==> config.mk <==
export PLATFORM = ihp-sg13g2
export DESIGN_NAME = muldiv_unit
export DESIGN_NICKNAME = d
export VERILOG_FILES = /design/src/rtl/muldiv_unit.sv
export SDC_FILE = /design/constraint.sdc
export NUM_CORES = 1
export LEC_CHECK = 0
export BUFFER_PORTS_ARGS = -buffer_cell sg13g2_buf_2
export CORE_MARGIN = 20
export CORE_UTILIZATION = 40
export DETAILED_ROUTE_END_ITERATION = 8
export GPL_TIMING_DRIVEN = 1
export PLACE_DENSITY_LB_ADDON = 0.12
export REMOVE_ABC_BUFFERS = 1
export SLEW_MARGIN = 20
export SYNTH_ARGS = -nofsm -noshare
export SYNTH_HDL_FRONTEND = slang
export SYNTH_SLANG_ARGS = --single-unit
==> constraint.sdc <==
create_clock -name clk -period 4.4 [get_ports clk]
set_clock_uncertainty 0.15 [all_clocks]
set_input_delay 0.66 -clock clk [delete_from_list [all_inputs] [get_ports clk]]
set_output_delay 0.66 -clock clk [all_outputs]
set_load 0.01 [all_outputs]
==> src/rtl/muldiv_unit.sv <==
// Iterative RISC-V M-extension multiply/divide unit: shift-add multiply and
// restoring divide, one bit per cycle, with single-cycle divide special cases.
module muldiv_unit #(
    parameter int XLEN = 32
) (
    input  logic            clk,
    input  logic            reset_n,
    input  logic            start,
    input  logic [2:0]      funct3,
    input  logic [XLEN-1:0] op_a,
    input  logic [XLEN-1:0] op_b,
    input  logic            flush,
    output logic            busy,
    output logic            done,
    output logic [XLEN-1:0] result
);

    localparam int CW = $clog2(XLEN + 1);
    localparam logic [XLEN-1:0] ZERO     = {XLEN{1'b0}};
    localparam logic [XLEN-1:0] ALL_ONES = {XLEN{1'b1}};
    localparam logic [XLEN-1:0] MOST_NEG = {1'b1, {(XLEN-1){1'b0}}};

    typedef enum logic [1:0] {
        IDLE = 2'd0,
        CALC = 2'd1,
        DONE = 2'd2
    } state_t;

    state_t            state, next_state;
    logic [CW-1:0]     count;
    logic [2:0]        fn;
    logic              neg;
    logic [XLEN-1:0]   opnd;
    logic [2*XLEN-1:0] acc;

    logic              is_div, a_signed, b_signed, a_neg, b_neg;
    logic              div_zero, div_ovf, fast, accept, neg_in;
    logic [XLEN-1:0]   a_mag, b_mag, fast_result;

    logic [XLEN:0]     add_sum, r_sh;
    logic              ge;
    logic [XLEN-1:0]   sub_lo, quo, rem, calc_result;
    logic [2*XLEN-1:0] mul_next, div_next, acc_next, prod;

    // Operand decode: signedness, magnitudes and the single-cycle divide cases
    always_comb begin
        is_div   = funct3[2];
        a_signed = is_div ? ~funct3[0] : (funct3[1:0] != 2'b11);
        b_signed = is_div ? ~funct3[0] : ~funct3[1];
        a_neg    = a_signed & op_a[XLEN-1];
        b_neg    = b_signed & op_b[XLEN-1];
        a_mag    = a_neg ? (ZERO - op_a) : op_a;
        b_mag    = b_neg ? (ZERO - op_b) : op_b;
        // remainder takes the dividend's sign, everything else the xor
        neg_in   = (is_div && funct3[1]) ? a_neg : (a_neg ^ b_neg);
        div_zero = is_div && (op_b == ZERO);
        div_ovf  = is_div && !funct3[0] && (op_a == MOST_NEG) && (op_b == ALL_ONES);
        fast     = div_zero | div_ovf;
        if (div_zero) begin
            fast_result = funct3[1] ? op_a : ALL_ONES;
        end else if (div_ovf) begin
            fast_result = funct3[1] ? ZERO : op_a;
        end else begin
            fast_result = ZERO;
        end
        accept = (state == IDLE) && start && !flush;
    end

    // One iteration step and the sign-corrected final result
    always_comb begin
        add_sum  = {1'b0, acc[2*XLEN-1:XLEN]} + (acc[0] ? {1'b0, opnd} : {(XLEN+1){1'b0}});
        mul_next = {add_sum, acc[XLEN-1:1]};
        r_sh     = acc[2*XLEN-1:XLEN-1];
        ge       = (r_sh >= {1'b0, opnd});
        sub_lo   = r_sh[XLEN-1:0] - opnd;
        div_next = ge ? {sub_lo, acc[XLEN-2:0], 1'b1} : {r_sh[XLEN-1:0], acc[XLEN-2:0], 1'b0};
        acc_next = fn[2] ? div_next : mul_next;
        prod     = neg ? ({(2*XLEN){1'b0}} - acc_next) : acc_next;
        quo      = neg ? (ZERO - acc_next[XLEN-1:0]) : acc_next[XLEN-1:0];
        rem      = neg ? (ZERO - acc_next[2*XLEN-1:XLEN]) : acc_next[2*XLEN-1:XLEN];
        if (fn[2]) begin
            calc_result = fn[1] ? rem : quo;
        end else begin
            calc_result = (fn[1:0] == 2'b00) ? prod[XLEN-1:0] : prod[2*XLEN-1:XLEN];
        end
    end

    // Next-state logic
    always_comb begin
        next_state = state;
        case (state)
            IDLE: begin
                if (accept) begin
                    next_state = fast ? DONE : CALC;
                end else begin
                    next_state = IDLE;
                end
            end
            CALC: begin
                if (flush) begin
                    next_state = IDLE;
                end else if (count == CW'(1)) begin
                    next_state = DONE;
                end else begin
                    next_state = CALC;
                end
            end
            DONE:    next_state = IDLE;
            default: next_state = IDLE;
        endcase
    end

    // State register with registered status outputs
    always_ff @(posedge clk) begin
        if (!reset_n) begin
            state <= IDLE;
            busy  <= 1'b0;
            done  <= 1'b0;
        end else begin
            state <= next_state;
            busy  <= (next_state != IDLE);
            done  <= (next_state == DONE);
        end
    end

    // Operand capture, iteration datapath and result register
    always_ff @(posedge clk) begin
        if (!reset_n) begin
            count  <= {CW{1'b0}};
            fn     <= 3'b000;
            neg    <= 1'b0;
            opnd   <= ZERO;
            acc    <= {(2*XLEN){1'b0}};
            result <= ZERO;
        end else if (accept) begin
            fn    <= funct3;
            neg   <= neg_in;
            opnd  <= is_div ? b_mag : a_mag;
            acc   <= {ZERO, (is_div ? a_mag : b_mag)};
            count <= CW'(XLEN);
            if (fast) begin
                result <= fast_result;
            end
        end else if ((state == CALC) && !flush) begin
            acc   <= acc_next;
            count <= count - CW'(1);
            if (count == CW'(1)) begin
                result <= calc_result;
            end
        end
    end

endmodule

Word-level counts from Yosys, hierarchy flattened
Cells that the tools add are included.
{"block": "totals", "output_inout_bits": 34, "regBits": 142}
{"block": "classes", "n_addsub": 8, "n_eq_ne": 7, "n_bitwise": 7, "order_cmp": 1, "n_reduce_logical": 18, "mux": 33}
{"op": "$mux 32", "n": 20}
{"op": "$mux 64", "n": 3}
{"op": "$sub 1x32->32 const A", "n": 4}
{"op": "$eq 32x32->1 const B", "n": 2}
{"op": "$sub 1x64->64 const A", "n": 1}
{"op": "$add 32x32->33", "n": 1}
{"op": "$ge 33x32->1", "n": 1}
{"op": "$logic_not 32->1", "n": 1}
{"op": "$sub 32x32->32", "n": 1}
{"op": "$mux 6", "n": 2}
{"op": "$logic_and 1x1->1", "n": 8}
{"op": "$mux 2", "n": 4}
{"op": "$eq 6x1->1 const B", "n": 1}
{"op": "$reduce_bool 2->1", "n": 3}
{"op": "$sub 6x1->6 const B", "n": 1}
{"op": "$logic_not 2->1", "n": 2}
{"op": "$ne 2x2->1 const B", "n": 2}
{"op": "$pmux 2 s2", "n": 1}
{"op": "$mux 1", "n": 3}
{"op": "$not 1->1", "n": 3}
{"op": "$reduce_and 3->1", "n": 1}
{"op": "$and 1x1->1", "n": 2}
{"op": "$eq 2x1->1 const B", "n": 1}
{"op": "$eq 2x2->1 const B", "n": 1}
{"op": "4 further kinds", "n": 5}

Longest topological paths before layout
Gate-level depths: netlist of the first run.
{"block": "depth", "depth_word": 10, "ltp_mapped": 28}

Worst setup path before layout of the first run
No wires, ideal clock.
{"block": "synth_timing", "path_kind": "input to register", "start": "in op_a[1]", "end": "reg result[8]", "stages": 23, "setup_time_ns": 0.122, "t_arrival_ns": 3.158, "path_buffers": 6, "path_slack_ns": 0.970, "path_cell_list": "buf_4 nor4_2 nand4_1 or4_1 buf_1 or3_1 buf_2 or4_1 buf_4 nor4_2 nand2b_2 nor3_2 nand2b_2 nor4_2 nor2b_2 nor2b_1 a21oi_2 nand2b_1 and2_1 buf_4 buf_4 a221oi_1 nor2_1"}
{"block": "synth_between", "elab_chain_cells": 7}
{"item": "start, declared", "line": "10", "rtl": "input logic [XLEN-1:0] op_a,"}
{"item": "$eq 32x32->1 *", "line": "57", "rtl": "div_ovf = is_div && !funct3[0] && (op_a == MOST_NEG) && (op_b == ALL_ONES);"}
{"item": "$logic_and 1x1->1 * (2 in series)", "line": "57"}
{"item": "$mux 32", "line": "61", "rtl": "end else if (div_ovf) begin"}
{"item": "$mux 32", "line": "59", "rtl": "if (div_zero) begin"}
{"item": "$mux 32", "line": "141", "rtl": "if (fast) begin"}
{"item": "$mux 32", "line": "135", "rtl": "end else if (accept) begin"}
{"item": "end signal, assigned", "line": "142", "rtl": "result <= fast_result;"}
{"item": "end signal, assigned", "line": "148", "rtl": "result <= calc_result;"}
{"item": "end, declared", "line": "15", "rtl": "output logic [XLEN-1:0] result"}
Every way passes the cells marked *; elsewhere a longest branch is shown, timed or not. The select of a mux whose other input is x is not followed.
A chain may end at the register's enable or synchronous reset.

Worst setup path in the final report of the first run
{"block": "layout_timing", "start": "reg opnd[10]", "end": "reg result[6]"}
{"block": "layout_between", "elab_chain_cells": 10}
{"item": "start, declared", "line": "33", "rtl": "logic [XLEN-1:0] opnd;"}
{"item": "start signal, assigned", "line": "138", "rtl": "opnd <= is_div ? b_mag : a_mag;"}
{"item": "$ge 33x32->1 *", "line": "74", "rtl": "ge = (r_sh >= {1'b0, opnd});"}
{"item": "$mux 64 *", "line": "76", "rtl": "div_next = ge ? {sub_lo, acc[XLEN-2:0], 1'b1} : {r_sh[XLEN-1:0], acc[XLEN-2:0], 1'b0};"}
{"item": "$mux 64 *", "line": "77", "rtl": "acc_next = fn[2] ? div_next : mul_next;"}
{"item": "$sub 1x64->64, or another cell as far along", "line": "78", "rtl": "prod = neg ? ({(2*XLEN){1'b0}} - acc_next) : acc_next;"}
{"item": "$mux 64, or another cell as far along", "line": "78"}
{"item": "$mux 32 (on tied branches)", "line": "84, 82"}
{"item": "$mux 32 *", "line": "81", "rtl": "if (fn[2]) begin"}
{"item": "$mux 32 *", "line": "147", "rtl": "if (count == CW'(1)) begin"}
{"item": "$mux 32 *", "line": "144", "rtl": "end else if ((state == CALC) && !flush) begin"}
{"item": "$mux 32 *", "line": "135"}
Marks and branches as above.

==> flow_summary_export.csv, run 1 <==
group,metric,value,unit
clock_network,cts_buffers,49,
sta,finalCritPeriodShare,0.914,
sta,fin_crit,4.02,ns
power,p_comb_frac,0.205,
synth,synthMuxAreaShare,0.0464,
power,switching_share,0.257,
worst_setup_path,start_kind,"register",
placement,place_area,0.0337,sq mm
placement,port_buffers,104,
synth,synth.most_common_cell,"nor2_1",
synth,avgSynthCellArea,11.7,sq um
worst_setup_path,max_stage_delay,0.41,ns
sta,rsz0062_at_grt,"no",
sta,drv_fanout,1,
global_route,gr-total-overflow,0,
finish,final_cell_area,0.0360,sq mm
power,p_int,3.80,mW
synth,synth_top_area_share,0.210,
worst_setup_path,path_max_fanout,8,
finish,diodes,0,
detailed_routing,first_iter_violations,1361,
run_status,outcome,"complete, but fails checks",
synth,ys_ff_latch,141,
synth,synthCells,2810,
detailed_routing,wire_per_inst,31.1,um
detailed_routing,first_pass_iters,5,
clock_network,worstSkewPairLatency,0.30,ns
worst_setup_path,end_kind,"register",
finish,nets,3106,
synth,synthSimpleGateAreaFrac,0.330,
worst_setup_path,path_class,"register to register",
sta,finalHoldViolCount,0,
power,clkPwrFrac,0.437,
clock_network,clock_path_buffers,3,
floorplan,start_util,0.405,
worst_setup_path,critPathRequiredTime,4.43,ns
finish,register_area,0.00691,sq mm
synth,synth_ff_type,"dfrbpq_1",
floorplan,die_w,327,um
global_route,grtUsageTotal,0.114,
worst_setup_path,crit_slowest_cell,"nor3_1",
detailed_routing,antenna_left,0,
finish,layoutNonFillerInstCount,3046,
floorplan,coreArea,0.0811,sq mm
synth,synth.area.top_cells,"dfrbpq_1 (21%), nor2_1 (8.6%), a21oi_1 (7.2%), o21ai_1 (7.2%), xnor2_1 (5.9%)",
global_route,grt_pass1_vias,19600,
floorplan,die_area,0.107,sq mm
finish,drive_gt1_frac,0.0689,
clock_network,clk_pin_slew,0.02,ns
clock_network,ctsRootBufferMaster,"buf_16",
power,ir_drop,5.17,mV
floorplan,io_pins,105,
sta,worstMarginPinSlew,0.526,ns
global_route,grt_max_degree,17,
power,power_leakage,2940,nW
run_status,violations,"max-fanout violations",
finish,area_growth,9.69,%
synth,synth_compound_area_frac,0.210,
detailed_routing,drc,0,
synth,netlist_area,0.0328,sq mm
power,power_frac_seq,0.357,
finish,fillers,5261,
clock_network,postCtsResizedCells,0,
placement,globalplace.congestion,0.521,
floorplan,tap-cell-count,0,
power,p_switching,1.32,mW
global_route,grt_pass1_wl,141,mm
clock_network,h-tree-depth,5,
clock_network,cts_tree,"built",
worst_hold_path,hold_path_class,"register to register",
sta,fin_tns_setup,0,ns
synth,synthTopCellsByCount,"nor2_1 (388), a21oi_1 (262), o21ai_1 (262)",
detailed_routing,viasPerCell,6.60,
power,p_per_area,142,mW/mm^2
global_route,antenna_found_initial,0,
sta,slew_violations,0,
floorplan,num_rows,75,
placement,dpl.hpwl,79.8,mm
flow_run,drv_cap,0,
worst_setup_path,crit_chain,"buf_1 -> nor2b_1 -> a21oi_2 -> nand4_1 -> a221oi_1 -> a21oi_2 -> a221oi_1 -> buf_2 -> buf_8 -> o21ai_1 -> or4_1 -> or4_1 -> nor3_1 -> nor2_1 -> o21ai_1 -> a21oi_1 -> nor3_1 -> a221oi_1 -> a21oi_1 -> nor2_1",
detailed_routing,vias,20100,
detailed_routing,routed_wl,94.8,mm
finish,multiInputGateArea,0.0222,sq mm
synth,synth_comb_area_leader,"simple AND/OR/NAND/NOR gates",
worst_setup_path,critPathMostFrequentCell,"a221oi_1",
sta,relSlewSlack,0.790,
placement,placed_cells,2981,
synth,synth_seq_area_share,0.210,
synth,synth_cell_type_count,38,
clock_network,ctsHoldBuffers,0,
clock_network,clkSinkCount,141,
synth,synth_area_leader_cell,"dfrbpq_1",
floorplan,die_h,327,um
worst_setup_path,cp.arrival,4.05,ns
synth,yosysWarnings,1,
sta,finalSetupViolCount,0,
sta,max_freq,0.249,GHz
synth,synth_xor_area_frac,0.0888,
[cell families (layout without fill, tap and decap cells)]
kind of cell    after synthesis  after routing
simple gates               1238           1238
compound gates              688            688
other cells                   1            141
flops                       141            141
xor+xnor                    201            201
mux                          84             84
buf+inv                     457            553
[critical path: cells and delay by family (launching register included)]
family	cells	cell delay, ns
flops	1	0.18
simple gates	8	1.72
buf+inv	3	0.40
compound gates	9	1.41
[cell type report]
type | instances | area share
clock buffers | 49 | 0.0617
clock inverters | 13 | 0.00196
inverters | 86 | 0.0131
multi-input cells | 2211 | 0.615
flip-flops and latches | 141 | 0.192
tie cells | 141 | 0.0284
repair buffers | 405 | 0.0881
[per-layer routing]
layer,vias to the layer above,global-route usage,routed length [um]
Metal4,13,0.00434,5030
Metal5,-,0,124
Metal1,9917,-,-
Metal2,9460,0.274,46400
Metal3,701,0.187,43300
[registers in the layout, summed over array words and instances, names as in the netlist]
name    cells
acc        64
opnd       32
result     32
count       6
fn          3
busy        1
done        1
neg         1
state       1
[stage by stage]
stage | utilization | power [mW] | setup slack (ns) | hold slack [ns]
after floorplan | - | 2.51 | -0.906 | 0.136
after global placement | 0.416 | 2.86 | 0.156 | 0.151
after detailed placement | 0.416 | 2.87 | 0.0997 | 0.160
after CTS | 0.444 | 5.11 | 0.0862 | 0.166
after global routing | 0.444 | 5.31 | 0.0418 | 0.180
final | 0.444 | 5.12 | 0.379 | 0.162
[cells in the final DEF, fill, tap and decap left out]
cell | Yosys | routed
buf_1 | 253 | 291
xor2_1 | 68 | 68
nand4_1 | 42 | 42
buf_2 | 62 | 112
a21oi_2 | 12 | 12
nor2_2 | 4 | 4
nand3b_1 | 20 | 20
and4_1 | 14 | 14
nor2_1 | 388 | 388
nand2b_1 | 81 | 81
a21o_1 | 40 | 40
inv_1 | 84 | 97
nor2b_2 | 5 | 5
nand2_2 | 1 | 1
xnor2_1 | 133 | 133
or4_1 | 19 | 19
buf_16 | 0 | 49
buf_8 | 10 | 2
or3_1 | 23 | 23
inv_2 | 2 | 2
nor4_2 | 11 | 11
nor3_1 | 95 | 95
a21oi_1 | 262 | 262
nand2b_2 | 8 | 8
mux2_1 | 84 | 84
or2_1 | 35 | 35
and2_1 | 60 | 60
nand2_1 | 257 | 257
a22oi_1 | 49 | 49
nor2b_1 | 57 | 57
and3_1 | 19 | 19
nor4_1 | 25 | 25
nor3_2 | 4 | 4
dfrbpq_1 | 141 | 141
nand3_1 | 70 | 70
tiehi | 1 | 141
a221oi_1 | 63 | 63
o21ai_1 | 262 | 262
[path summary, 6_finish.rpt]
path	from	endpoint	slack, ns	depth (start not counted)
setup / recovery	opnd[10]$_SDFFE_PN0P_	result[6]$_SDFFE_PN0P_	0.38	20
hold / removal	result[5]$_SDFFE_PN0P_	result[5]$_SDFFE_PN0P_	0.16	2
setup reg to reg	opnd[10]$_SDFFE_PN0P_	result[6]$_SDFFE_PN0P_	0.38	20
hold reg to reg	result[5]$_SDFFE_PN0P_	result[5]$_SDFFE_PN0P_	0.16	2
[power groups by stage]
| stage | sequential, mW | combinational (mW) | clock [mW] |
|---|---|---|---|
| floorplan | 1.85 | 0.655 | 0 |
| global placement | 1.84 | 1.02 | 0 |
| detailed placement | 1.84 | 1.03 | 0 |
| CTS | 1.83 | 1.04 | 2.25 |
| global route | 1.84 | 1.16 | 2.31 |
| finish | 1.83 | 1.05 | 2.24 |
[timing repair]
action	in CTS	in global routing
endpoints found under the setup margin	0	28
setup buffers	0	3
hold endpoints to repair	0	0
(Power assumes the default switching activity.)
==> run 2, diff against run 1 <==
CELL_PAD_IN_SITES_DETAIL_PLACEMENT = 1   (was default)
CELL_PAD_IN_SITES_GLOBAL_PLACEMENT = 1   (was default)
SETUP_SLACK_MARGIN = 0.5   (was default)
==> run 2 against run 1 <==
Effect of this change:
- sequential share of layout area is 0.35 points lower
- first-iteration DRC count shrank 13%
- design area up 2.0%
- register-to-register slack better by 0.33 ns
- combinational power rose by 4%
- global-route usage increased by 0.71 points
- setup slack better by 0.29 ns
- the flow still finishes with violations (max-fanout violations)
==> flow_summary_export.csv, run 2 (synthesis gave the netlist of run 1 again) <==
group,metric,value,unit
detailed_routing,drc,0,
clock_network,cts_tree,"built",
placement,globalplace.congestion,0.536,
placement,dp_slack,0.335,ns
sta,finalCritPeriodShare,0.848,
sta,rsz0062_at_grt,"no",
worst_setup_path,end_kind,"register",
finish,diodes,0,
finish,largest_reg_flops,64,
global_route,grtUsageTotal,0.121,
worst_setup_path,critPathRequiredTime,4.40,ns
sta,relSlewSlack,0.770,
worst_hold_path,hold_path_class,"register to register",
floorplan,io_pins,105,
global_route,grt_max_degree,17,
detailed_routing,vias,20300,
global_route,grt_pass1_vias,20500,
finish,layoutNonFillerInstCount,3102,
finish,drive_gt1_frac,0.0916,
worst_setup_path,path_max_fanout,7,
sta,finalSetupViolCount,0,
worst_setup_path,crit_slowest_cell,"or4_1",
floorplan,die_w,327,um
sta,fin_crit,3.73,ns
sta,setup_slack,0.668,ns
clock_network,cts_buffers,49,
run_status,outcome,"complete, but fails checks",
detailed_routing,antenna_left,0,
finish,area_growth,11.9,%
clock_network,ctsHoldBuffers,0,
worst_setup_path,cp.arrival,3.73,ns
worst_setup_path,r2r-end,"result[31]$_SDFFE_PN0P_",
sta,drv_fanout,1,
placement,port_buffers,104,
clock_network,clock_path_buffers,3,
global_route,grt_pass1_wl,150,mm
sta,fin_tns_setup,0,ns
worst_setup_path,startpoint,"op_a[1]",
finish,final_util,0.453,
worst_setup_path,cpLargestDelayFamily,"simple AND/OR/NAND/NOR gates",
detailed_routing,first_pass_iters,4,
detailed_routing,viasPerCell,6.53,
global_route,antenna_found_initial,0,
clock_network,ctsRootBufferMaster,"buf_16",
worst_setup_path,critical_path_depth,20,
worst_setup_path,rrSetupSlack,0.71,ns
sta,finalHoldViolCount,0,
floorplan,coreArea,0.0811,sq mm
detailed_routing,first_iter_violations,1183,
finish,top_register,"acc",
detailed_routing,routed_wl,102,mm
run_status,violations,"max-fanout violations",
worst_setup_path,critPathBufInv,2,
power,finalPower,5.17,mW
clock_network,h-tree-depth,5,
power,power_leakage,2620,nW
floorplan,die_area,0.107,sq mm
worst_setup_path,path_class,"primary input to register",
worst_setup_path,cp-endpoint,"result[22]$_SDFFE_PN0P_",
worst_setup_path,max_stage_delay,0.24,ns
floorplan,num_rows,75,
finish,nets,3162,
finish,fillers,6208,
worst_setup_path,start_kind,"primary input",
finish,layout_commonest_cell,"nor2_1",
worst_setup_path,critPathMostFrequentCell,"nor4_2",
sta,max_freq,0.268,GHz
floorplan,die_h,327,um
worst_setup_path,crit_chain,"buf_2 -> nor4_2 -> nand4_1 -> or4_1 -> or3_1 -> or4_1 -> buf_4 -> nor4_2 -> nand2b_2 -> nor3_2 -> nand2b_2 -> nor4_2 -> nor2b_2 -> nor2b_1 -> a21oi_2 -> nand2b_1 -> and2_1 -> nor2_2 -> nand4_1 -> o21ai_1",
sta,slew_violations,0,
placement,dpl.hpwl,84.7,mm
finish,largest_registers,"acc (64), opnd (32), result (32)",
sta,worstMarginPinSlew,0.576,ns
finish,layout_common_cells,"nor2_1 (386), buf_1 (305), o21ai_1 (262)",
floorplan,tap-cell-count,0,
flow_run,drv_cap,0,
clock_network,clk_pin_slew,0.02,ns
power,p_per_area,141,mW/mm^2
clock_network,worstSkewPairLatency,0.30,ns
clock_network,clkSinkCount,141,
detailed_routing,wire_per_inst,32.8,um
worst_setup_path,r2r_cells,24,
placement,placed_cells,2973,
worst_setup_path,r2r-start,"acc[40]$_SDFFE_PP0P_",
floorplan,start_util,0.405,
global_route,gr-total-overflow,0,
power,ir_drop,2.95,mV
[run 2: changes by cell type in the layout (fill, tap and decap cells not counted), sizes merged]
cell	delta
buf	+56
[run 2: repair_timing]
| item | in CTS | in global routing |
|---|---|---|
| setup buffers | 14 | 53 |
| gates resized for setup | 3 | 56 |
| pin swaps | 10 | 46 |
| setup endpoints to repair | 17 | 32 |
| gates cloned | 0 | 0 |
[run 2: final cells by class]
| class | instances | area [sq um] | share of cell area |
|---|---|---|---|
| clock buffer | 49 | 2220 | 0.0605 |
| clock inverter | 13 | 70.8 | 0.00193 |
| inverter | 86 | 472 | 0.0128 |
| multi-input combinational | 2211 | 22300 | 0.608 |
| sequential | 141 | 6920 | 0.188 |
| tie | 141 | 1020 | 0.0279 |
| timing repair buffer | 461 | 3710 | 0.101 |
[run 2: routing by layer]
metal,routed length (um),part of all wire,up-vias,GRT usage
Metal5,0,0,-,0
Metal3,45400,0.45,572,0.193
Metal1,-,-,10000,-
Metal2,51800,0.51,9679,0.299
Metal4,4480,0.044,0,0.00354
[run 2: worst min-delay path by stage]
stage | endpoint | start | cells after the start | slack, ns
2_1_floorplan | count[0]$_SDFFE_PP0P_ | count[0]$_SDFFE_PP0P_ | 2 | 0.14
3_3_place_gp | result[18]$_SDFFE_PN0P_ | result[18]$_SDFFE_PN0P_ | 2 | 0.15
3_5_place_dp | result[18]$_SDFFE_PN0P_ | result[18]$_SDFFE_PN0P_ | 2 | 0.16
4_1_cts | result[18]$_SDFFE_PN0P_ | result[18]$_SDFFE_PN0P_ | 2 | 0.16
5_1_grt | result[5]$_SDFFE_PN0P_ | result[5]$_SDFFE_PN0P_ | 2 | 0.18
6_report | result[5]$_SDFFE_PN0P_ | result[5]$_SDFFE_PN0P_ | 2 | 0.16
[run 2: worst reg2reg max path: stages, from the launching register on]
cell and delay, ns:
dfrbpq_1 0.17, buf_2 0.14, buf_4 0.13, or2_1 0.15, a21o_1 0.15, a221oi_1 0.24
o21ai_1 0.20, o21ai_1 0.20, buf_1 0.12, o21ai_1 0.07, buf_2 0.09, buf_1 0.08
a22oi_1 0.11, xor2_1 0.15, nor2_1 0.08, nor4_2 0.36, nor3_2 0.13, nand4_1 0.09
or2_1 0.11, buf_1 0.09, o21ai_1 0.08, xor2_1 0.13, o21ai_1 0.12, nand4_1 0.14
a21oi_1 0.08
[run 2: per-stage QoR]
stage | cell area, sq um | hold slack (ns)
4_1_cts | 36100 | 0.162
2_1_floorplan | 30600 | 0.136
5_1_grt | 36700 | 0.182
6_report | 36700 | 0.163
3_5_place_dp | 33700 | 0.156
3_3_place_gp | 33600 | 0.149
[run 2: power by group]
group          total (mW)  internal [mW]  switching [mW]
clock network        2.24           1.62           0.619
logic                1.09          0.404           0.688
registers            1.83           1.80          0.0382
total                5.17           3.82            1.34
==> run 3, diff against run 2 <==
clock period = 3.9 ns   (was 4.4 ns; I/O delays follow)
==> run 3 against run 2 <==
Effect of this change:
- the run still ends with max-fanout violations unresolved
- via count increased by 3.9%
- setup slack lost 0.39 ns
- design area grew 4.4%
- sequential power grew 13%
- utilization grew 2.0 points
- largest power group unchanged
- highest routed layer is now Metal5
==> flow_summary_export.csv, run 3 (synthesis gave the netlist of run 1 again) <==
group,metric,value,unit
detailed_routing,drc,0,
power,p_comb_frac,0.231,
clock_network,clkSinkCount,141,
sta,worstMarginPinSlew,0.661,ns
floorplan,tap-cell-count,0,
floorplan,die_h,327,um
worst_setup_path,rrSetupSlack,0.27,ns
clock_network,cts_buffers,49,
worst_setup_path,crit_chain,"nand2b_2 -> buf_2 -> a21oi_2 -> o21ai_1 -> buf_2 -> o21ai_1 -> buf_2 -> a21oi_2 -> a221oi_1 -> buf_8 -> mux2_1 -> a22oi_1 -> and4_1 -> nand3_1 -> buf_4 -> buf_8 -> nor3_2 -> nand2_2 -> o21ai_1 -> a21o_1 -> nand4_1 -> buf_4 -> a22oi_1 -> a21oi_1",
power,power_frac_seq,0.348,
floorplan,die_area,0.107,sq mm
detailed_routing,metal4_length,5.26,mm
run_status,outcome,"complete, but fails checks",
worst_setup_path,r2r-start,"acc[31]$_SDFFE_PN0P_",
floorplan,die_w,327,um
global_route,gr-total-overflow,0,
clock_network,ctsHoldBuffers,0,
detailed_routing,route.metal3.wl,45.9,mm
detailed_routing,wl_metal2,53.8,mm
floorplan,start_util,0.405,
finish,nets,3314,
finish,area_growth,16.8,%
worst_hold_path,holdPathEnd,"fn[0]$_SDFFE_PN0P_",
worst_setup_path,path_max_fanout,8,
worst_setup_path,end_kind,"register",
finish,layoutNonFillerInstCount,3254,
worst_hold_path,hold_start,"fn[0]$_SDFFE_PN0P_",
worst_hold_path,worst_hold_path.num_cells,2,
detailed_routing,first_iter_violations,1335,
sta,fin_tns_setup,0,ns
sta,fin_crit,3.63,ns
sta,finalCritPeriodShare,0.930,
sta,relSlewSlack,0.737,
detailed_routing,first_pass_iters,7,
detailed_routing,wire_per_inst,32.3,um
run_status,violations,"max-fanout violations",
placement,place_area,0.0346,sq mm
detailed_routing,viasPerCell,6.47,
floorplan,coreArea,0.0811,sq mm
global_route,grtUsageTotal,0.125,
clock_network,cts_tree,"built",
worst_setup_path,cp.arrival,3.64,ns
finish,drive_gt1_frac,0.116,
power,switching_share,0.261,
sta,max_freq,0.276,GHz
worst_setup_path,r2r-end,"result[16]$_SDFFE_PN0P_",
finish,diodes,0,
worst_hold_path,hold_path_class,"register to register",
detailed_routing,vias,21100,
worst_setup_path,cpLargestDelayFamily,"compound AO/OA/AOI/OAI gates",
global_route,grt_max_degree,17,
placement,placed_cells,3082,
placement,dpl.hpwl,86.5,mm
worst_setup_path,critPathBufInv,7,
worst_setup_path,start_kind,"register",
placement,port_buffers,104,
clock_network,clk_pin_slew,0.02,ns
sta,finalSetupViolCount,0,
clock_network,h-tree-depth,5,
finish,top_register,"acc",
power,ir_drop,7.00,mV
power,p_int,4.40,mW
power,clkPwrFrac,0.422,
finish,largest_reg_flops,64,
sta,drv_fanout,1,
finish,layout_commonest_cell,"buf_1",
worst_setup_path,path_class,"register to register",
worst_setup_path,r2r_cells,24,
global_route,antenna_found_initial,1,
sta,finalHoldViolCount,0,
clock_network,ctsRootBufferMaster,"buf_16",
global_route,grt_pass1_wl,155,mm
detailed_routing,routed_wl,105,mm
sta,fin_hold_ws,0.165,ns
finish,final_util,0.473,
finish,largest_registers,"acc (64), opnd (32), result (32)",
global_route,grt_pass1_vias,21100,
detailed_routing,antenna_left,0,
worst_setup_path,crit_slowest_cell,"a221oi_1",
power,power_leakage,2510,nW
worst_setup_path,max_stage_delay,0.23,ns
power,p_switching,1.55,mW
finish,final_cell_area,0.0383,sq mm
clock_network,clock_path_buffers,3,
floorplan,num_rows,75,
floorplan,io_pins,105,
worst_setup_path,critPathRequiredTime,3.92,ns
flow_run,drv_cap,0,
finish,layout_common_cells,"buf_1 (409), nor2_1 (373), o21ai_1 (262)",
placement,globalplace.congestion,0.539,
clock_network,worstSkewPairLatency,0.30,ns
sta,slew_violations,0,
sta,rsz0062_at_grt,"yes",
power,p_per_area,155,mW/mm^2
run 3: power by group through the flow:
stage,combinational (mW),sequential (mW),clock [mW]
finish,1.37,2.07,2.51
global route,1.50,2.08,2.58
CTS,1.31,2.07,2.51
detailed placement,1.24,2.08,0
global placement,1.21,2.08,0
floorplan,0.739,2.09,0
run 3: final cells by class:
cell class,count,area (sq um)
clock buffers,49,2220
clock inverters,13,70.8
fillers,6217,42800
inverters,86,472
multi-input cells,2211,22500
flip-flops and latches,141,6930
tie cells,141,1020
repair buffers,613,5130
run 3: per-layer routing:
| metal | vias to the layer above | GRT usage | part of all wire |
|---|---|---|---|
| Metal1 | 10300 | - | - |
| Metal2 | 10000 | 0.312 | 0.51 |
| Metal3 | 686 | 0.195 | 0.44 |
| Metal4 | 2 | 0.00414 | 0.050 |
| Metal5 | - | 0 | 0.00015 |
run 3: through the flow:
step	power [mW]	setup slack [ns]
finish	5.95	0.273
global route	6.16	0.143
CTS	5.89	0.298
detailed placement	3.32	0.0253
global placement	3.29	0.0754
floorplan	2.83	-1.33
run 3: worst reg2reg max path, stage delays in order, from the launching register on:
cell and delay (ns):
dfrbpq_2 0.22, nand2b_2 0.15, buf_2 0.10, a21oi_2 0.08, o21ai_1 0.15, buf_2 0.12, o21ai_1 0.09, buf_2 0.11
a21oi_2 0.08, a221oi_1 0.23, buf_8 0.16, mux2_1 0.18, a22oi_1 0.12, and4_1 0.19, nand3_1 0.11, buf_4 0.11
buf_8 0.07, nor3_2 0.12, nand2_2 0.08, o21ai_1 0.19, a21o_1 0.16, nand4_1 0.12, buf_4 0.11, a22oi_1 0.17
a21oi_1 0.12
run 3: how the worst max path moves through the flow:
| stage | cells after the start | endpoint | start | slack, ns |
|---|---|---|---|---|
| global placement | 20 | result[10]$_SDFFE_PN0P_ | op_a[1] | 0.08 |
| floorplan | 6 | result[20]$_SDFFE_PN0P_ | start | -1.33 |
| detailed placement | 20 | result[10]$_SDFFE_PN0P_ | op_a[0] | 0.03 |
| finish | 24 | result[16]$_SDFFE_PN0P_ | acc[31]$_SDFFE_PN0P_ | 0.27 |
| global route | 25 | result[23]$_SDFFE_PN0P_ | acc[31]$_SDFFE_PN0P_ | 0.14 |
| CTS | 23 | result[26]$_SDFFE_PN0P_ | acc[31]$_SDFFE_PN0P_ | 0.30 |
run 3: what timing repair did:
item	in CTS	in global routing
pin swaps	106	89
endpoints found under the setup margin	33	40
resized for setup	81	57
setup buffers	73	37
